The PDK used here is ASAP7 with modified .lib files: the timing, capacitance and power values were changed, while the .lef, .gds and wire RC files are unchanged. All results below are for the modified .lib, and differ from what the original PDK gives.

### src/rtl/nn_slice_sequencer.sv
// -----------------------------------------------------------------------------
// nn_slice_sequencer
//
// Steps a dot-product unit through the sub-word slices of a mixed-precision
// operand. Each slice is reused for a programmable number of dotp issues (the
// skip count). When the last slice has been used, the sequencer stops ID from
// issuing and requests an operand-buffer refill. Issue resumes when the refill
// data has returned.
//
// Ports
//   clk              clock, rising edge
//   rst_n            asynchronous active-low reset
//   cfg_valid_i      configuration strobe
//   cfg_ready_o      configuration accepted when high together with cfg_valid_i
//   cfg_fmt_i        format: 1 -> 2 slices, 2 -> 4 slices, 3 -> 8 slices,
//                    any other code -> no mixed op (return to IDLE)
//   cfg_skip_i       dotp issues per slice (0 is treated as 1)
//   dotp_fire_i      one dotp/sdotp/MAC&LOAD accepted by EX this cycle
//   flush_i          restart the slice sequence (RUN only)
//   slice_o          current sub-word slice index
//   slice_adv_o      one-cycle pulse in the cycle slice_o takes a new value
//   refill_req_o     operand-buffer refill request, held until granted
//   refill_gnt_i     refill request accepted
//   refill_rvalid_i  refill data returned
//   stall_o          ID must not issue dotp
//   busy_o           sequencer is not IDLE
// -----------------------------------------------------------------------------
module nn_slice_sequencer #(
  parameter int unsigned SKIP_W = 8
) (
  input  logic              clk,
  input  logic              rst_n,
  input  logic              cfg_valid_i,
  output logic              cfg_ready_o,
  input  logic [2:0]        cfg_fmt_i,
  input  logic [SKIP_W-1:0] cfg_skip_i,
  input  logic              dotp_fire_i,
  input  logic              flush_i,
  output logic [2:0]        slice_o,
  output logic              slice_adv_o,
  output logic              refill_req_o,
  input  logic              refill_gnt_i,
  input  logic              refill_rvalid_i,
  output logic              stall_o,
  output logic              busy_o
);

  typedef enum logic [1:0] {
    ST_IDLE = 2'd0,
    ST_RUN  = 2'd1,
    ST_REQ  = 2'd2,
    ST_WAIT = 2'd3
  } state_e;

  state_e            state_q,    state_d;
  logic [2:0]        fmt_q,      fmt_d;
  logic [SKIP_W-1:0] skip_q,     skip_d;
  logic [SKIP_W-1:0] skip_cnt_q, skip_cnt_d;
  logic [2:0]        slice_q,    slice_d;
  logic              slice_adv_q, slice_adv_d;

  logic              cfg_accept;
  logic              cfg_fmt_ok;
  logic [SKIP_W-1:0] skip_last;
  logic [2:0]        slice_last;

  // ---------------------------------------------------------------------------
  // Decode helpers
  // ---------------------------------------------------------------------------
  // Configuration is only taken while no refill is outstanding.
  assign cfg_ready_o = (state_q == ST_IDLE) || (state_q == ST_RUN);
  assign cfg_accept  = cfg_valid_i && cfg_ready_o;
  assign cfg_fmt_ok  = (cfg_fmt_i == 3'd1) || (cfg_fmt_i == 3'd2) || (cfg_fmt_i == 3'd3);

  // Last value of the skip counter before the slice advances. A latched skip
  // of zero behaves like one, so both give a last count of zero.
  assign skip_last = (skip_q == '0) ? '0 : (skip_q - SKIP_W'(1));

  // Highest slice index for the latched format (NSL - 1).
  always_comb begin
    case (fmt_q)
      3'd1:    slice_last = 3'd1;
      3'd2:    slice_last = 3'd3;
      default: slice_last = 3'd7;
    endcase
  end

  // ---------------------------------------------------------------------------
  // Next-state logic
  // ---------------------------------------------------------------------------
  // NOTE: every signal driven here is given a default first, so no path can
  // leave one unassigned and infer a latch.
  always_comb begin
    state_d     = state_q;
    fmt_d       = fmt_q;
    skip_d      = skip_q;
    skip_cnt_d  = skip_cnt_q;
    slice_d     = slice_q;
    slice_adv_d = 1'b0;

    if (cfg_accept) begin
      // A new configuration wins over flush and dotp in the same cycle and
      // always restarts the sequence without an advance pulse.
      skip_cnt_d = '0;
      slice_d    = 3'd0;
      if (cfg_fmt_ok) begin
        fmt_d   = cfg_fmt_i;
        skip_d  = cfg_skip_i;
        state_d = ST_RUN;
      end else begin
        state_d = ST_IDLE;
      end
    end else begin
      case (state_q)
        ST_RUN: begin
          if (flush_i) begin
            skip_cnt_d = '0;
            slice_d    = 3'd0;
          end else if (dotp_fire_i) begin
            if (skip_cnt_q < skip_last) begin
              skip_cnt_d = skip_cnt_q + SKIP_W'(1);
            end else begin
              skip_cnt_d  = '0;
              slice_adv_d = 1'b1;
              if (slice_q == slice_last) begin
                // All slices consumed: wrap and fetch fresh operands.
                slice_d = 3'd0;
                state_d = ST_REQ;
              end else begin
                slice_d = slice_q + 3'd1;
              end
            end
          end
        end

        ST_REQ: begin
          if (refill_gnt_i) begin
            state_d = ST_WAIT;
          end
        end

        ST_WAIT: begin
          if (refill_rvalid_i) begin
            state_d = ST_RUN;
          end
        end

        default: begin
          // IDLE: only a configuration leaves this state.
        end
      endcase
    end
  end

  // ---------------------------------------------------------------------------
  // State registers
  // ---------------------------------------------------------------------------
  // NOTE: sequential state uses non-blocking assignments so every register
  // samples the pre-edge value of every other register.
  always_ff @(posedge clk or negedge rst_n) begin
    if (!rst_n) begin
      state_q     <= ST_IDLE;
      fmt_q       <= 3'd0;
      skip_q      <= SKIP_W'(1);
      skip_cnt_q  <= '0;
      slice_q     <= 3'd0;
      slice_adv_q <= 1'b0;
    end else begin
      state_q     <= state_d;
      fmt_q       <= fmt_d;
      skip_q      <= skip_d;
      skip_cnt_q  <= skip_cnt_d;
      slice_q     <= slice_d;
      slice_adv_q <= slice_adv_d;
    end
  end

  // ---------------------------------------------------------------------------
  // Outputs: registered or decoded from the registered state only
  // ---------------------------------------------------------------------------
  assign slice_o      = slice_q;
  assign slice_adv_o  = slice_adv_q;
  assign refill_req_o = (state_q == ST_REQ);
  assign stall_o      = (state_q == ST_REQ) || (state_q == ST_WAIT);
  assign busy_o       = (state_q != ST_IDLE);

endmodule

### config.mk
export PLATFORM = asap7
export DESIGN_NAME = nn_slice_sequencer
export DESIGN_NICKNAME = d
export VERILOG_FILES = /design/src/rtl/nn_slice_sequencer.sv
export SDC_FILE = /design/constraint.sdc
export NUM_CORES = 1
export LEC_CHECK = 0
export ABC_AREA = 1
export BC_NLDM_LIB_FILES = /design/modified/asap7sc7p5t_AO_RVT_FF_nldm_211120.lib /design/modified/asap7sc7p5t_INVBUF_RVT_FF_nldm_220122.lib /design/modified/asap7sc7p5t_OA_RVT_FF_nldm_211120.lib /design/modified/asap7sc7p5t_SIMPLE_RVT_FF_nldm_211120.lib /design/modified/asap7sc7p5t_SEQ_RVT_FF_nldm_220123.lib
export BUFFER_PORTS_ARGS = -buffer_cell BUFx2_ASAP7_75t_R
export CORE_MARGIN = 1.5
export CORE_UTILIZATION = 31
export CORNER = BC
export DETAILED_ROUTE_END_ITERATION = 10
export GPL_ROUTABILITY_DRIVEN = 0
export PLACE_DENSITY = 0.5
export SYNTH_ARGS = -nofsm -noshare
export SYNTH_HDL_FRONTEND = slang
export SYNTH_SLANG_ARGS = --single-unit
### constraint.sdc
# times in ps, capacitances in fF
create_clock -name clk -period 227 [get_ports clk]
set_clock_uncertainty 10 [all_clocks]
set_input_delay 22.7 -clock clk [delete_from_list [all_inputs] [get_ports clk]]
set_output_delay 22.7 -clock clk [all_outputs]
set_load 10 [all_outputs]
### asap7_excerpts/config.mk
# Some lines of asap7/config.mk
# The design's config.mk overrides what is set with ?=.
export DONT_USE_CELLS          = *x1p*_ASAP7* *xp*_ASAP7*
export DONT_USE_CELLS          += SDF* ICG*
export PLACE_DENSITY ?= 0.60
export MIN_ROUTING_LAYER       ?= M2
export MIN_CLK_ROUTING_LAYER   ?= M4
export MAX_ROUTING_LAYER       ?= M7
### asap7_excerpts/tech.lef
# Some lines of asap7/lef/asap7_tech_1x_201209.lef
LAYER M1
  TYPE ROUTING ;
  DIRECTION VERTICAL ;
  PITCH 0.036 ;
  WIDTH 0.018 ;
END M1
LAYER M2
  TYPE ROUTING ;
  DIRECTION HORIZONTAL ;
  WIDTH 0.018 ;
  PITCH 0.045 0.036 ;
END M2
LAYER M3
  TYPE ROUTING ;
  DIRECTION VERTICAL ;
  PITCH 0.036 ;
  WIDTH 0.018 ;
END M3
LAYER M4
  TYPE ROUTING ;
  DIRECTION HORIZONTAL ;
  PITCH 0.048 ;
  WIDTH 0.024 ;
END M4
LAYER M5
  TYPE ROUTING ;
  DIRECTION VERTICAL ;
  PITCH 0.048 ;
  WIDTH 0.024 ;
END M5
LAYER M6
  TYPE ROUTING ;
  DIRECTION HORIZONTAL ;
  PITCH 0.064 ;
  WIDTH 0.032 ;
END M6
LAYER M7
  TYPE ROUTING ;
  DIRECTION VERTICAL ;
  PITCH 0.064 ;
  WIDTH 0.032 ;
  TYPE ROUTING ;
  DIRECTION VERTICAL ;
END M7
# Some lines of asap7/lef/asap7sc7p5t_28_R_1x_220121a.lef
SITE asap7sc7p5t
  CLASS CORE ;
  SIZE 0.054 BY 0.270 ;
END asap7sc7p5t
### asap7_excerpts/setRC.tcl
# Some lines of asap7/setRC.tcl
# Resistance in kohm and capacitance in fF, per um of wire. Final timing uses extracted values instead.
set_layer_rc -layer M2 -resistance 4.62311E-02 -capacitance 1.84542E-01
set_layer_rc -layer M3 -resistance 3.63251E-02 -capacitance 1.53955E-01
set_layer_rc -layer M4 -resistance 2.03083E-02 -capacitance 1.89434E-01
set_layer_rc -layer M5 -resistance 1.93005E-02 -capacitance 1.71593E-01
set_layer_rc -layer M6 -resistance 1.18619E-02 -capacitance 1.76146E-01
set_layer_rc -layer M7 -resistance 1.25311E-02 -capacitance 1.47030E-01
set_wire_rc -signal -resistance 3.23151E-02 -capacitance 1.73323E-01
set_wire_rc -clock -resistance 5.13971E-02 -capacitance 1.44549E-01
### asap7_excerpts/modified/cells.lib
/* modified .lib: these are not the original PDK's values */
/* Excerpt of the modified library that the flow read. It holds, for a selection of cell families,
   the type with the most total area after synthesis of the first run. Some cells of the worst setup
   path after layout of the first run are included. Delay tables are given for some arcs of that
   path, cut to the rows and columns near its slews and loads. The other tables are samples, cut to
   their first index points. All files have the units and conditions of the first. Everything else
   is left out. */
/* /design/modified/asap7sc7p5t_AO_RVT_FF_nldm_211120.lib (modified) */
library (asap7sc7p5t_AO_RVT_FF_nldm_211120) {
  delay_model : table_lookup;
  capacitive_load_unit (1,ff);
  leakage_power_unit : "1pW";
  time_unit : "1ps";
  voltage_unit : "1V";
  nom_voltage : 0.77;
  lu_table_template (delay_template_7x7_x1) {
    variable_1 : input_net_transition;
    variable_2 : total_output_net_capacitance;
  }
  cell (AOI21x1_ASAP7_75t_R) {
    area : 0.11664;
    leakage_power () {
      value : 126.844;
    }
    pin (Y) {
      direction : output;
      function : "(!A1 * !B) + (!A2 * !B)";
      timing () {
        related_pin : "A2";
        timing_sense : negative_unate;
        timing_type : combinational;
        cell_fall (delay_template_7x7_x1) {
          index_1 ("5, 10, 20");
          index_2 ("5.76, 11.52");
          values ( \
            "12.4965, 21.3385", \
            "13.2659, 22.1052", \
            "14.8357, 23.6851" \
          );
        }
      }
    }
    pin (A1) {
      direction : input;
      capacitance : 1.22739;
    }
    pin (A2) {
      direction : input;
      capacitance : 1.07887;
    }
    pin (B) {
      direction : input;
      capacitance : 1.2292;
    }
  }
}
/* /design/modified/asap7sc7p5t_INVBUF_RVT_FF_nldm_220122.lib (modified) */
library (asap7sc7p5t_INVBUF_RVT_FF_nldm_211120) {
  lu_table_template (delay_template_7x7_x1) {
    variable_1 : input_net_transition;
    variable_2 : total_output_net_capacitance;
  }
  cell (BUFx12f_ASAP7_75t_R) {
    area : 0.26244;
    leakage_power () {
      value : 1048.94;
    }
    pin (Y) {
      direction : output;
      function : "A";
    }
    pin (A) {
      direction : input;
      capacitance : 2.60175;
    }
  }
  cell (BUFx6f_ASAP7_75t_R) {
    area : 0.1458;
    pin (Y) {
      direction : output;
      function : "A";
      timing () {
        related_pin : "A";
        timing_sense : positive_unate;
        timing_type : combinational;
        cell_fall (delay_template_7x7_x1) {
          index_1 ("40, 80, 160");
          index_2 ("2.88, 5.76, 11.52");
          values ( \
            "18.3521, 19.8792, 22.3749", \
            "23.8007, 25.4613, 28.1453", \
            "31.4355, 33.2839, 36.1754" \
          );
        }
      }
    }
    pin (A) {
      direction : input;
      capacitance : 1.33316;
    }
  }
  cell (INVx1_ASAP7_75t_R) {
    area : 0.04374;
    leakage_power () {
      value : 54.1429;
    }
    pin (Y) {
      direction : output;
      function : "!A";
    }
    pin (A) {
      direction : input;
      capacitance : 0.765762;
    }
  }
  cell (INVx3_ASAP7_75t_R) {
    area : 0.0729;
    pin (Y) {
      direction : output;
      function : "!A";
      timing () {
        related_pin : "A";
        timing_sense : negative_unate;
        timing_type : combinational;
        cell_fall (delay_template_7x7_x1) {
          index_1 ("10, 20, 40, 80");
          index_2 ("2.88, 5.76");
          values ( \
            "6.60302, 9.17892", \
            "8.40177, 11.8008", \
            "10.5841, 15.1601", \
            "13.2356, 19.3629" \
          );
        }
      }
    }
    pin (A) {
      direction : input;
      capacitance : 2.19458;
    }
  }
}
/* /design/modified/asap7sc7p5t_OA_RVT_FF_nldm_211120.lib (modified) */
library (asap7sc7p5t_OA_RVT_FF_nldm_211120) {
  lu_table_template (delay_template_7x7_x1) {
    variable_1 : input_net_transition;
    variable_2 : total_output_net_capacitance;
  }
  cell (OA21x2_ASAP7_75t_R) {
    area : 0.10206;
    leakage_power () {
      value : 168.118;
    }
    pin (Y) {
      direction : output;
      function : "(A1 * B) + (A2 * B)";
      timing () {
        related_pin : "A1";
        timing_sense : positive_unate;
        timing_type : combinational;
        cell_rise (delay_template_7x7_x1) {
          index_1 ("5, 10, 20");
          index_2 ("1.44, 2.88");
          values ( \
            "13.7287, 15.95", \
            "15.0115, 17.2333", \
            "17.471, 19.6699" \
          );
        }
      }
    }
    pin (A1) {
      direction : input;
      capacitance : 0.618357;
    }
    pin (A2) {
      direction : input;
      capacitance : 0.64849;
    }
    pin (B) {
      direction : input;
      capacitance : 0.636321;
    }
  }
}
/* /design/modified/asap7sc7p5t_SIMPLE_RVT_FF_nldm_211120.lib (modified) */
library (asap7sc7p5t_SIMPLE_RVT_FF_nldm_250407) {
  lu_table_template (delay_template_7x7) {
    variable_1 : input_net_transition;
    variable_2 : total_output_net_capacitance;
  }
  power_lut_template (power_template_7x7) {
    variable_1 : input_transition_time;
    variable_2 : total_output_net_capacitance;
  }
  cell (AND2x2_ASAP7_75t_R) {
    area : 0.08748;
    cell_leakage_power : 158.104;
    leakage_power () {
      value : 158.104;
    }
    pin (Y) {
      direction : output;
      function : "(A * B)";
      timing () {
        related_pin : "A";
        timing_sense : positive_unate;
        timing_type : combinational;
        cell_rise (delay_template_7x7) {
          index_1 ("5, 10");
          index_2 ("1.44, 2.88, 5.76");
          values ( \
            "15.9792, 18.7153, 23.4351", \
            "17.0457, 19.7792, 24.4928" \
          );
        }
      }
    }
    pin (A) {
      direction : input;
      capacitance : 0.588148;
    }
    pin (B) {
      direction : input;
      capacitance : 0.600091;
    }
  }
  cell (NAND2x1_ASAP7_75t_R) {
    area : 0.08748;
    cell_leakage_power : 85.4367;
    leakage_power () {
      value : 85.4367;
    }
    pin (Y) {
      direction : output;
      function : "(!A) + (!B)";
      internal_power () {
        related_pin : "B";
        rise_power (power_template_7x7) {
          index_1 ("5, 10");
          index_2 ("0.72, 1.44, 2.88");
          values ( \
            "0.165755, 0.181224, 0.195377", \
            "0.151178, 0.164599, 0.180209" \
          );
        }
      }
    }
    pin (A) {
      direction : input;
      capacitance : 0.960292;
    }
    pin (B) {
      direction : input;
      capacitance : 0.961689;
    }
  }
  cell (NAND2x2_ASAP7_75t_R) {
    area : 0.1458;
    pin (Y) {
      direction : output;
      function : "(!A) + (!B)";
      timing () {
        related_pin : "A";
        timing_sense : negative_unate;
        timing_type : combinational;
        cell_rise (delay_template_7x7) {
          index_1 ("10, 20");
          index_2 ("2.88, 5.76");
          values ( \
            "10.582, 14.2475", \
            "13.6291, 17.4532" \
          );
        }
      }
    }
    pin (A) {
      direction : input;
      capacitance : 1.86819;
    }
    pin (B) {
      direction : input;
      capacitance : 1.97737;
    }
  }
  cell (NOR2x1_ASAP7_75t_R) {
    area : 0.08748;
    cell_leakage_power : 95.8744;
    leakage_power () {
      value : 95.8744;
    }
    pin (Y) {
      direction : output;
      function : "(!A * !B)";
      internal_power () {
        related_pin : "B";
        rise_power (power_template_7x7) {
          index_1 ("5, 10, 20");
          index_2 ("0.72, 1.44, 2.88");
          values ( \
            "0.419599, 0.429296, 0.437095", \
            "0.408818, 0.41686, 0.427458", \
            "0.406913, 0.410993, 0.417752" \
          );
        }
      }
    }
    pin (A) {
      direction : input;
      capacitance : 1.11123;
    }
    pin (B) {
      direction : input;
      capacitance : 1.12627;
    }
  }
  cell (NOR2x2_ASAP7_75t_R) {
    area : 0.1458;
    pin (Y) {
      direction : output;
      function : "(!A * !B)";
      timing () {
        related_pin : "B";
        timing_sense : negative_unate;
        timing_type : combinational;
        cell_fall (delay_template_7x7) {
          index_1 ("20, 40");
          index_2 ("5.76, 11.52");
          values ( \
            "10.7078, 15.4217", \
            "13.6904, 19.532" \
          );
        }
      }
    }
    pin (A) {
      direction : input;
      capacitance : 2.15048;
    }
    pin (B) {
      direction : input;
      capacitance : 2.27111;
    }
  }
  cell (OR5x1_ASAP7_75t_R) {
    area : 0.11664;
    cell_leakage_power : 79.8624;
    leakage_power () {
      value : 79.8624;
    }
    pin (Y) {
      direction : output;
      function : "(A) + (B) + (C) + (D) + (E)";
      timing () {
        related_pin : "A";
        timing_sense : positive_unate;
        timing_type : combinational;
        cell_rise (delay_template_7x7) {
          index_1 ("5, 10, 20");
          index_2 ("0.72, 1.44, 2.88");
          values ( \
            "14.651, 17.2687, 22.0189", \
            "16.5076, 19.1248, 23.8865", \
            "19.5786, 22.224, 27.0047" \
          );
        }
      }
    }
    pin (A) {
      direction : input;
      capacitance : 0.703502;
    }
    pin (B) {
      direction : input;
      capacitance : 0.647873;
    }
    pin (C) {
      direction : input;
      capacitance : 0.645388;
    }
    pin (D) {
      direction : input;
      capacitance : 0.645891;
    }
    pin (E) {
      direction : input;
      capacitance : 0.696445;
    }
  }
  cell (TIEHIx1_ASAP7_75t_R) {
    area : 0.04374;
    cell_leakage_power : 2.08428;
    leakage_power () {
      value : 2.08428;
    }
    pin (H) {
      direction : output;
      function : "1";
    }
  }
  cell (XOR2x2_ASAP7_75t_R) {
    area : 0.16038;
    cell_leakage_power : 216.076;
    leakage_power () {
      value : 216.076;
    }
    pin (Y) {
      direction : output;
      function : "(A * !B) + (!A * B)";
      timing () {
        related_pin : "A";
        timing_sense : non_unate;
        timing_type : combinational;
        cell_rise (delay_template_7x7) {
          index_1 ("5, 10, 20");
          index_2 ("1.44, 2.88");
          values ( \
            "19.0114, 21.1391", \
            "20.2191, 22.3502", \
            "22.3193, 24.4522" \
          );
        }
      }
    }
    pin (A) {
      direction : input;
      capacitance : 1.22487;
    }
    pin (B) {
      direction : input;
      capacitance : 1.33054;
    }
  }
}
/* /design/modified/asap7sc7p5t_SEQ_RVT_FF_nldm_220123.lib (modified) */
library (asap7sc7p5t_SEQ_RVT_FF_nldm_220123) {
  lu_table_template (delay_template_7x7) {
    variable_1 : input_net_transition;
    variable_2 : total_output_net_capacitance;
  }
  power_lut_template (passive_power_template_7x1) {
    variable_1 : input_transition_time;
  }
  cell (DFFASRHQNx1_ASAP7_75t_R) {
    area : 0.37908;
    leakage_power () {
      value : 438.543;
    }
    pin (QN) {
      direction : output;
      function : "IQN";
      timing () {
        related_pin : "CLK";
        timing_sense : non_unate;
        timing_type : rising_edge;
        cell_fall (delay_template_7x7) {
          index_1 ("20, 40");
          index_2 ("1.44, 2.88");
          values ( \
            "32.2372, 36.7914", \
            "35.2229, 39.7704" \
          );
        }
      }
    }
    pin (CLK) {
      direction : input;
      capacitance : 0.639003;
      internal_power () {
        when : "(!D * !RESETN * !SETN * !QN)";
        rise_power (passive_power_template_7x1) {
          index_1 ("5, 10, 20");
          values ( \
            "0.23415, 0.230762, 0.22748" \
          );
        }
      }
    }
    pin (D) {
      direction : input;
      capacitance : 0.791755;
    }
    pin (RESETN) {
      direction : input;
      capacitance : 1.01969;
    }
    pin (SETN) {
      direction : input;
      capacitance : 1.47886;
    }
    ff (IQN,IQNN) {
      clear : "!SETN";
      clocked_on : "CLK";
      next_state : "!D";
      preset : "!RESETN";
    }
  }
}
# results with the modified .lib
# [Word level (Yosys, flattened, before mapping)]
# Index checks and enable logic that the tools add are counted.
[word_totals] ff_bits=25 latch_bits=0 ramBits=0 rom_bits=0 inputBits=18 output_inout_bits=8 wordCells=68 n_memories=0
[op_classes] add_sub_neg=3 n_mul=0 div=0 order_cmp=1 n_eq_ne=16 n_shift=0 muxes=27 bitwise_logic=0 n_reduce_logical=15
[op_table] operator="2-to-1 mux 8 bit" n=6
[op_table] operator="2-to-1 mux 3 bit" n=6
[op_table] operator="!= test 3 bit (second input constant)" n=5
[op_table] operator="2-to-1 mux 2 bit" n=7
[op_table] operator="equality test 3 x 2 -> 1 bit (second input constant)" n=3
[op_table] operator="adder 8 x 1 -> 8 bit (second input constant)" n=1
[op_table] operator="logical NOT 8 bit" n=1
[op_table] operator="< comparator 8 bit" n=1
[op_table] operator="subtractor 8 x 1 -> 8 bit (second input constant)" n=1
[op_table] operator="AND reduction 7 bit" n=1
[op_table] operator="equality test 3 x 1 -> 1 bit (second input constant)" n=2
[op_table] operator="2-to-1 mux 1 bit" n=6
[op_table] operator="case mux 2 bit (3 select lines)" n=1
[op_table] operator="case mux 3 bit (2 select lines)" n=1
[op_table] operator="equality test 2 bit (second input constant)" n=2
[op_table] operator="logical OR 1 bit" n=4
[op_table] operator="AND reduction 2 bit" n=2
[op_table] operator="nonzero test 2 bit" n=2
[op_table] operator="nonzero test 4 bit" n=1
[op_table] operator="adder 3 x 1 -> 3 bit (second input constant)" n=1
[op_table] operator="equality test 3 bit" n=1
[op_table] operator="!= test 3 x 1 -> 1 bit (second input constant)" n=1
[op_table] operator="!= test 3 x 2 -> 1 bit (second input constant)" n=1
[op_table] operator="AND reduction 3 bit" n=1
[op_table] operator="other kinds (4)" n=4

# [Longest topological paths before layout]
# Gate-level depths: netlist of the first run.
[logic_depth] word_depth=9 ltp_mapped=15 depth_no_buf=14

# [Worst setup path before layout of the first run]
# No wires, ideal clock.
[synth_path] path_type="register to register" start="reg state_q[1]" end="reg skip_q[7]" setup_ps=10.5 arrival_time_ps=194.7 required_time_ps=206.5 setup_slack_ps=11.8 path_stages_with_launch=7 n_path_buf=2 period_less_slack_ps=215.2 path_cell_list="DFFASRHQNx1 -> BUFx2 -> INVx2 -> OR4x1 -> BUFx2 -> NAND2x1 -> OA21x2"
[synth_between] elab_chain_len=4 word_cells_on_any_way=5 cone_classes="eq/ne: 1; reduce/logical: 4"
[synth_rtl] item="start: declaration" line_no="55" text="state_e state_q, state_d;"
[synth_rtl] item="start signal: assignment" line_no="169" text="state_q <= state_d;"
[synth_rtl] item="equality test 2 x 1 -> 1 bit / logical NOT 2 bit (equally long branches)" line_no="71" text="assign cfg_ready_o = (state_q == ST_IDLE) || (state_q == ST_RUN);"
[synth_rtl] item="logical OR 1 bit (*)" line_no="71"
[synth_rtl] item="logical AND 1 bit (*)" line_no="72" text="assign cfg_accept = cfg_valid_i && cfg_ready_o;"
[synth_rtl] item="AND reduction 2 bit (no line) (*)"
[synth_rtl] item="end signal: assignment" line_no="171" text="skip_q <= skip_d;"
[synth_rtl] item="end: declaration" line_no="57" text="logic [SKIP_W-1:0] skip_q, skip_d;"
# Mark *: on every way between the ends. The rest lies on a longest branch, timed or not.
# A chain may end at the register's enable or synchronous reset.

# [Worst setup path after layout of the first run]
[layout_path] start="reg skip_q[0]" end="reg skip_cnt_q[4]"
[layout_between] elab_chain_len=8 word_cells_on_any_way=9 cone_classes="add/sub: 1; order compare: 1; mux: 6; reduce/logical: 1"
[layout_rtl] item="subtractor 8 x 1 -> 8 bit / logical NOT 8 bit (equally long branches)" line_no="77" text="assign skip_last = (skip_q == '0) ? '0 : (skip_q - SKIP_W'(1));"
[layout_rtl] item="2-to-1 mux 8 bit (*)" line_no="77"
[layout_rtl] item="< comparator 8 bit (*)" line_no="120" text="if (skip_cnt_q < skip_last) begin"
[layout_rtl] item="2-to-1 mux 8 bit (*)" line_no="120"
[layout_rtl] item="2-to-1 mux 8 bit (*)" line_no="119" text="end else if (dotp_fire_i) begin"
[layout_rtl] item="2-to-1 mux 8 bit (*)" line_no="116" text="if (flush_i) begin"
[layout_rtl] item="2-to-1 mux 8 bit (*)" line_no="114" text="case (state_q)"
[layout_rtl] item="2-to-1 mux 8 bit (*)" line_no="101" text="if (cfg_accept) begin"
[layout_rtl] item="end signal: assignment" line_no="172" text="skip_cnt_q <= skip_cnt_d;"
[layout_rtl] item="end: declaration" line_no="58" text="logic [SKIP_W-1:0] skip_cnt_q, skip_cnt_d;"
# Mark *: on every way between the ends. The rest lies on a longest branch, timed or not. The select of a mux whose other input is x is not followed.

# [Use of the excerpt's cells after synthesis of the first run]
[synth_cell_usage] cell_type="DFFASRHQNx1" n=25 total_area_um2=9.477
[synth_cell_usage] cell_type="NOR2x1" n=41 total_area_um2=3.587
[synth_cell_usage] cell_type="NAND2x1" n=25 total_area_um2=2.187
[synth_cell_usage] cell_type="AOI21x1" n=13 total_area_um2=1.516
[synth_cell_usage] cell_type="OA21x2" n=14 total_area_um2=1.429
[synth_cell_usage] cell_type="INVx1" n=27 total_area_um2=1.181
[synth_cell_usage] cell_type="XOR2x2" n=7 total_area_um2=1.123
[synth_cell_usage] cell_type="NAND2x2" n=5 total_area_um2=0.729
[synth_cell_usage] cell_type="AND2x2" n=5 total_area_um2=0.437
[synth_cell_usage] cell_type="NOR2x2" n=3 total_area_um2=0.437
[synth_cell_usage] cell_type="BUFx12f" n=1 total_area_um2=0.262
[synth_cell_usage] cell_type="BUFx6f" n=1 total_area_um2=0.146
[synth_cell_usage] cell_type="OR5x1" n=1 total_area_um2=0.117
[synth_cell_usage] cell_type="INVx3" n=1 total_area_um2=0.073
[synth_cell_usage] cell_type="TIEHIx1" n=1 total_area_um2=0.044
[synth_cell_usage] cell_type="types not in the excerpt (16)" n=44 total_area_um2=5.730
[synth_cell_usage] cell_type="all cells" n=214 total_area_um2=28.475

# [Cell delays on the worst setup path of the routed design of the first run]
# With extracted wires. A load is pins plus wire; the timer also models wire resistance, so a delay can differ from the table's value at that load.
[layout_launch] path_type="register to register" launch_clock_arrival_ps=35.5
[layout_arcs] cell_type="DFFASRHQNx1" arc="CLK->QN" edges="rise->fall" wire_delay_in_ps=0.0 input_slew_ps=35.0 load_fF=2.62 arc_delay_ps=38.1
[layout_arcs] cell_type="NAND2x2" arc="A->Y" edges="fall->rise" wire_delay_in_ps=0.2 input_slew_ps=18.7 load_fF=5.12 arc_delay_ps=16.0
[layout_arcs] cell_type="NOR2x2" arc="B->Y" edges="rise->fall" wire_delay_in_ps=0.4 input_slew_ps=20.8 load_fF=8.80 arc_delay_ps=13.0
[layout_arcs] cell_type="NAND3x2" arc="B->Y" edges="fall->rise" wire_delay_in_ps=0.8 input_slew_ps=19.6 load_fF=5.28 arc_delay_ps=18.2
[layout_arcs] cell_type="INVx5" arc="A->Y" edges="rise->fall" wire_delay_in_ps=0.5 input_slew_ps=27.1 load_fF=7.90 arc_delay_ps=11.5
[layout_arcs] cell_type="NOR3x1" arc="C->Y" edges="fall->rise" wire_delay_in_ps=0.4 input_slew_ps=15.3 load_fF=2.68 arc_delay_ps=10.8
[layout_arcs] cell_type="NOR3x1" arc="B->Y" edges="rise->fall" wire_delay_in_ps=0.3 input_slew_ps=15.8 load_fF=2.25 arc_delay_ps=10.4
[layout_arcs] cell_type="AOI21x1" arc="A2->Y" edges="fall->rise" wire_delay_in_ps=0.2 input_slew_ps=13.3 load_fF=3.95 arc_delay_ps=13.4
[layout_arcs] cell_type="INVx3" arc="A->Y" edges="rise->fall" wire_delay_in_ps=0.9 input_slew_ps=22.6 load_fF=3.82 arc_delay_ps=9.7
[layout_arcs] cell_type="NOR2x2" arc="B->Y" edges="fall->rise" wire_delay_in_ps=0.3 input_slew_ps=12.4 load_fF=2.32 arc_delay_ps=6.3
[layout_arcs] cell_type="AOI21x1" arc="A2->Y" edges="rise->fall" wire_delay_in_ps=0.1 input_slew_ps=8.1 load_fF=10.38 arc_delay_ps=19.5
[layout_arcs] cell_type="BUFx6f" arc="A->Y" edges="fall->fall" wire_delay_in_ps=1.4 input_slew_ps=40.8 load_fF=5.89 arc_delay_ps=19.8
[layout_arcs] cell_type="NOR3x1" arc="A->Y" edges="fall->rise" wire_delay_in_ps=0.6 input_slew_ps=8.8 load_fF=1.01 arc_delay_ps=5.7
[layout_path_end] arrival_time_ps=234.0 required_time_ps=241.7 setup_slack_ps=7.7

# results with the modified .lib
==> results of run 1 <==
## per-stage QoR
stage / cell area, µm² / utilization [%] / hold slack [ps] / setup slack, ps / cells
floorplan: 29.5 / - / -5.87 / 11.8 / 238
global placement: 33.4 / 37.0 / 27.4 / 15.3 / 335
detailed placement: 33.4 / 37.0 / 27.1 / 12.3 / 335
CTS: 35.2 / 38.9 / 0.471 / 7.42 / 359
global route: 35.3 / 39.1 / 0.171 / 0.436 / 361
finish: 35.3 / 39.1 / 1.06 / 7.67 / 361
## sequential cells by signal (all words and copies together) (netlist names)
| register | count |
|---|---|
| fmt_q | 3 |
| skip_cnt_q | 8 |
| skip_q | 8 |
| slice_adv_o | 1 |
| slice_o | 3 |
| state_q | 2 |
## metal layers
| metal | vias up | GRT usage [%] | share of wire, % |
|---|---|---|---|
| M7 | - | 0 | 0 |
| M2 | 1023 | 9.34 | 46 |
| M3 | 50 | 7.31 | 46 |
| M4 | 18 | 0.663 | 3.8 |
| M5 | 0 | 1.41 | 3.8 |
| M1 | 799 | - | - |
| M6 | 0 | 0 | 0 |
## power by group through the flow
stage          sequential [mW]  combinational (mW)  clock [mW]
4_1_cts                  0.228               0.592      0.0832
2_1_floorplan            0.238               0.511           0
5_1_grt                  0.232               0.631      0.0862
3_3_place_gp             0.231               0.585           0
6_report                 0.226               0.596      0.0812
3_5_place_dp             0.231               0.585           0
## logic make-up (layout without fill, tap and decap cells)
family          Yosys count  in the layout  synth area share, %
simple gates             98             98                 36.6
compound gates           45             45                 17.3
flops                    25             25                 33.3
buf+inv                  36             89                 7.58
xor+xnor                  9              9                 5.07
other cells               1             25                0.154
## area by class of cell
class	count	share of cell area, %
tie	25	3.10
sequential	25	26.8
tap	70	5.78
clock inverter	1	0.206
timing repair buffer	55	11.9
multi-input combinational	152	47.5
clock buffer	3	0.619
inverter	30	4.00
## worst min-delay path: stages
cell    delay, ps
BUFx2           9
BUFx2          12
OA21x2         14
## timing repair
item / CTS / global route
hold buffers: 20 / 0
setup buffers: 0 / 2
gates resized for setup: 0 / 0
endpoints found under the hold margin: 34 / 0
endpoints found under the setup margin: 0 / 1
## cell usage in the layout, fill, tap and decap left out, types with 2 or more instances in the layout
cell type,count
XNOR2x2,2
AND3x1,2
DFFASRHQNx1,25
NAND3x1,2
BUFx3,9
NOR3x1,10
NAND2x2,5
AO21x1,5
BUFx2,48
AOI21x1,13
INVx3,2
XOR2x2,7
OAI21x1,11
OA21x2,14
INVx1,27
NOR2x2,3
AND2x2,5
NAND2x1,25
TIEHIx1,25
NOR2x1,41
## path summary, 6_finish.rpt
path	from	to	slack [ps]	depth (start not counted)
setup / recovery	skip_q[0]	skip_cnt_q[4]	8	12
hold / removal	cfg_fmt_i[1]	fmt_q[1]	1	3
setup reg to reg	skip_q[0]	skip_cnt_q[4]	8	12
hold reg to reg	fmt_q[0]	fmt_q[0]	29	2
max in group asynchronous	rst_n	skip_q[0]	170	2
min in group asynchronous	rst_n	skip_q[6]	2	2
==> impl_metrics.env, run 1 <==
export IMPL_initial_core_util_pct=31.5
export IMPL_netSwitchingPower_mw=0.515
export IMPL_ff_latch_area_um2=9.48
export IMPL_yosysWarnings=1
export IMPL_crit_arrival_ps=234
export IMPL_worst_path_most_repeated_cell="NOR3x1"
export IMPL_postRouteAntennaNets=0
export IMPL_synth_top_flop_cell="DFFASRHQNx1"
export IMPL_internal_power_mw=0.389
export IMPL_grt_max_degree=26
export IMPL_drive_above_1_share_pct=35.1
export IMPL_power_density_nw_per_um2=25600
export IMPL_fin_crit_ps=219
export IMPL_die_height_um=12.6
export IMPL_coreArea_um2=90.3
export IMPL_worstMarginPinSlew_ps=91.3
export IMPL_drv_cap=0
export IMPL_root_buffer="BUFx2"
export IMPL_yosysUniqueCellTypes=31
export IMPL_die_area_um2=158
export IMPL_crit_chain="NAND2x2 > NOR2x2 > NAND3x2 > INVx5 > NOR3x1 > NOR3x1 > AOI21x1 > INVx3 > NOR2x2 > AOI21x1 > BUFx6f > NOR3x1"
export IMPL_swShare_pct=57.0
export IMPL_area_growth_pct=24.1
export IMPL_pwr_share_comb_pct=66.0
export IMPL_vias=1890
export IMPL_first_global_vias=1856
export IMPL_grt_pass1_wl_um=829
export IMPL_critical_path_max_stage_delay_ps=38
export IMPL_synth_top_area_share_pct=33.3
export IMPL_grtUsageTotal_pct=3.84
export IMPL_crit_type="register to register"
export IMPL_total_power_mw=0.903
export IMPL_wl_per_cell_um=1.31
export IMPL_ys_top_cells_by_area="DFFASRHQNx1 (33%), NOR2x1 (13%), NAND2x1 (7.7%)"
export IMPL_yosysSeqAreaShare_pct=33.3
export IMPL_dr_wl_m3_um=219
export IMPL_fin_nets=310
export IMPL_synth_area_per_cell_um2=0.133
export IMPL_drt_iter0_drc=39
export IMPL_synth_cells=214
export IMPL_cts_tree="done"
export IMPL_numClockSinks=25
export IMPL_drc=0
export IMPL_pwr_share_clk_pct=9.0
export IMPL_clk_pin_slew_worst_paths_ps=35
export IMPL_routed_wl_um=474
export IMPL_clk_path_buf_depth=2
export IMPL_fmax_ghz=4.56
export IMPL_fin_crit_sh_pct=96.6
export IMPL_hold_viol=0
export IMPL_diodes=0
export IMPL_min_path_type="input port to register"
export IMPL_synth_seq_cells=25
export IMPL_vdd_drop_max_mv=4.06
export IMPL_cp_end_kind="register"
export IMPL_vias_per_cell=5.24
export IMPL_cts_htree_levels=1
export IMPL_pin_count=26
export IMPL_finalMaxSlewViolations=0
export IMPL_status="finished, final reports clean"
export IMPL_setup_violations=0
export IMPL_maxSlewHeadroom_pct=71.5
export IMPL_cp_num_buf_inv=3
export IMPL_crit_required_ps=242
export IMPL_cp_max_fo=7
export IMPL_ys_async_sr_fraction_pct=100
export IMPL_fin_setup_tns_ps=0
export IMPL_cts_buffers_inserted=3
export IMPL_die_w_um=12.6
export IMPL_start_kind="register"
export IMPL_port_buffers=25
export IMPL_n_fill_cell=489
export IMPL_seq_power_share_pct=25.0
export IMPL_leakage_nw=31.1
export IMPL_rsz0062_at_grt="false"
export IMPL_clock_latency_ps=36
export IMPL_synth_common_cells="NOR2x1 (41), INVx1 (27), DFFASRHQNx1 (25), NAND2x1 (25), OA21x2 (14)"
export IMPL_drt_pass1_iterations=3
export IMPL_cp_top_family="simple AND/OR/NAND/NOR gates"
export IMPL_netlist_area_um2=28.5
export IMPL_cp_slowest_cell="DFFASRHQNx1"
export IMPL_wl_m2_um=218
export IMPL_rows=35
export IMPL_yosysTopAreaCell="DFFASRHQNx1"
export IMPL_synth_most_common_cell="NOR2x1"
export IMPL_grt_overflow_total=0
export IMPL_dpl_hpwl_um=389
export IMPL_wl_m4_um=18
export IMPL_multi_input_area_um2=16.8
Note: power is estimated with default switching activity, not from simulation.
==> run 2, diff against run 1 <==
- CORE_MARGIN: 1.5 -> 1
- PLACE_DENSITY: 0.5 -> 0.57
# results with the modified .lib
==> impl_metrics.env, run 2 (synthesized netlist as in run 1, its figures left out) <==
export IMPL_status="finished, final reports clean"
export IMPL_dpl_hpwl_um=370
export IMPL_die_area_um2=134
export IMPL_crit_chain="INVx1 > NOR2x2 > NAND3x2 > INVx5 > NOR3x1 > NOR3x1 > AOI21x1 > INVx3 > NOR2x2 > AOI21x1 > BUFx3 > NOR3x1"
export IMPL_worst_path_most_repeated_cell="NOR3x1"
export IMPL_fin_crit_sh_pct=95.6
export IMPL_diodes=0
export IMPL_power_density_nw_per_um2=25200
export IMPL_top_regs="skip_cnt_q (8), skip_q (8)"
export IMPL_area_growth_pct=22.9
export IMPL_vdd_drop_max_mv=5.95
export IMPL_coreArea_um2=90.3
export IMPL_drc=0
export IMPL_cp_num_buf_inv=4
export IMPL_finalMaxSlewViolations=0
export IMPL_cts_resized=0
export IMPL_groute_layer_m4_usage_pct=0.892
export IMPL_final_cell_mix="BUFx2 (49), NOR2x1 (41), INVx1 (27)"
export IMPL_first_global_vias=1855
export IMPL_root_buffer="BUFx2"
export IMPL_vias_per_cell=5.20
export IMPL_routed_wl_um=434
export IMPL_clk_pin_slew_worst_paths_ps=34
export IMPL_drv_cap=0
export IMPL_crit_type="register to register"
export IMPL_fin_util_pct=38.7
export IMPL_rows=35
export IMPL_crit_arrival_ps=232
export IMPL_final_area_um2=35.0
export IMPL_drt_pass1_iterations=2
export IMPL_grtUsagem3_pct=8.66
export IMPL_port_buffers=25
export IMPL_initial_core_util_pct=31.5
export IMPL_clk_path_buf_depth=2
export IMPL_postCtsSetupRepairBufs=0
export IMPL_grtUsageTotal_pct=4.27
export IMPL_clock_latency_ps=36
export IMPL_cts_hold_buf=19
export IMPL_multi_input_area_um2=16.8
export IMPL_hold_slack_ps=1.53
export IMPL_critical_path_max_stage_delay_ps=42
export IMPL_fmax_ghz=4.61
export IMPL_cp_max_fo=7
export IMPL_drt_iter0_drc=22
export IMPL_rsz0062_at_grt="false"
export IMPL_setup_violations=0
export IMPL_leakage_nw=30.5
export IMPL_cts_tree="done"
export IMPL_drive_above_1_share_pct=34.4
export IMPL_cp_top_family="simple AND/OR/NAND/NOR gates"
export IMPL_final_common_cell="BUFx2"
export IMPL_n_fill_cell=456
export IMPL_total_power_mw=0.883
export IMPL_start_kind="register"
export IMPL_crit_required_ps=242
export IMPL_cp_end_kind="register"
export IMPL_fin_setup_tns_ps=0
export IMPL_r2r_slack_ps=10
export IMPL_ff_latch_area_um2=9.48
export IMPL_wl_per_cell_um=1.21
export IMPL_vias=1861
export IMPL_maxSlewHeadroom_pct=71.4
export IMPL_postRouteAntennaNets=0
export IMPL_cts_htree_levels=1
export IMPL_fin_crit_ps=217
export IMPL_cts_buffers_inserted=3
export IMPL_top_usage_layer="M2"
export IMPL_worstMarginPinSlew_ps=91.4
export IMPL_grt_overflow_total=0
export IMPL_min_path_type="input port to asynchronous set/reset pin"
export IMPL_fin_nets=307
export IMPL_numClockSinks=25
export IMPL_pin_count=26
export IMPL_grt_pass1_wl_um=774
export IMPL_m2_usage_pct=9.97
export IMPL_placed_area_um2=33.2
export IMPL_cp_slowest_cell="DFFASRHQNx1"
export IMPL_hold_viol=0
export IMPL_die_height_um=11.6
export IMPL_grt_max_degree=26
export IMPL_die_w_um=11.6
## run 2: where the power goes
part | switching (mW) | leakage [nW] | internal [mW]
registers | 0.0778 | 6.44 | 0.157
logic | 0.366 | 23.7 | 0.202
clock network | 0.0632 | 0.343 | 0.0169
## run 2: final timing paths
path | start | to | cells past startpoint
setup / recovery | skip_q[2] | skip_cnt_q[3] | 12
hold / removal | rst_n | slice_adv_o | 2
setup reg to reg | skip_q[2] | skip_cnt_q[3] | 12
hold reg to reg | fmt_q[0] | fmt_q[0] | 2
max in group asynchronous | rst_n | skip_q[0] | 2
min in group clk | refill_rvalid_i | state_q[1] | 5
## run 2: per-stage QoR
step,cells,setup WS (ps)
after global placement,333,18.5
after floorplan,238,11.8
final,358,9.91
after global routing,358,0.546
after CTS,356,9.63
after detailed placement,333,15.7
## run 2: worst register-to-register path, delay by kind of cell (launching register included)
kind,cells,stage delay (ps)
compound gates,2,27
flops,1,42
buf+inv,4,60
simple gates,6,69
## run 2: routing by layer
metal	vias to the layer above	wire, µm
M1	793	-
M2	1003	194
M3	46	209
M4	19	14
M5	0	16
M6	0	0
M7	-	0
## run 2: final cells by class
cell class	count	area share, %
multi-input cells	152	48.0
flip-flops and latches	25	27.1
inverters	30	4.04
tie cells	25	3.13
repair buffers	52	11.1
well taps	70	5.83
clock buffers	3	0.625
clock inverters	1	0.208
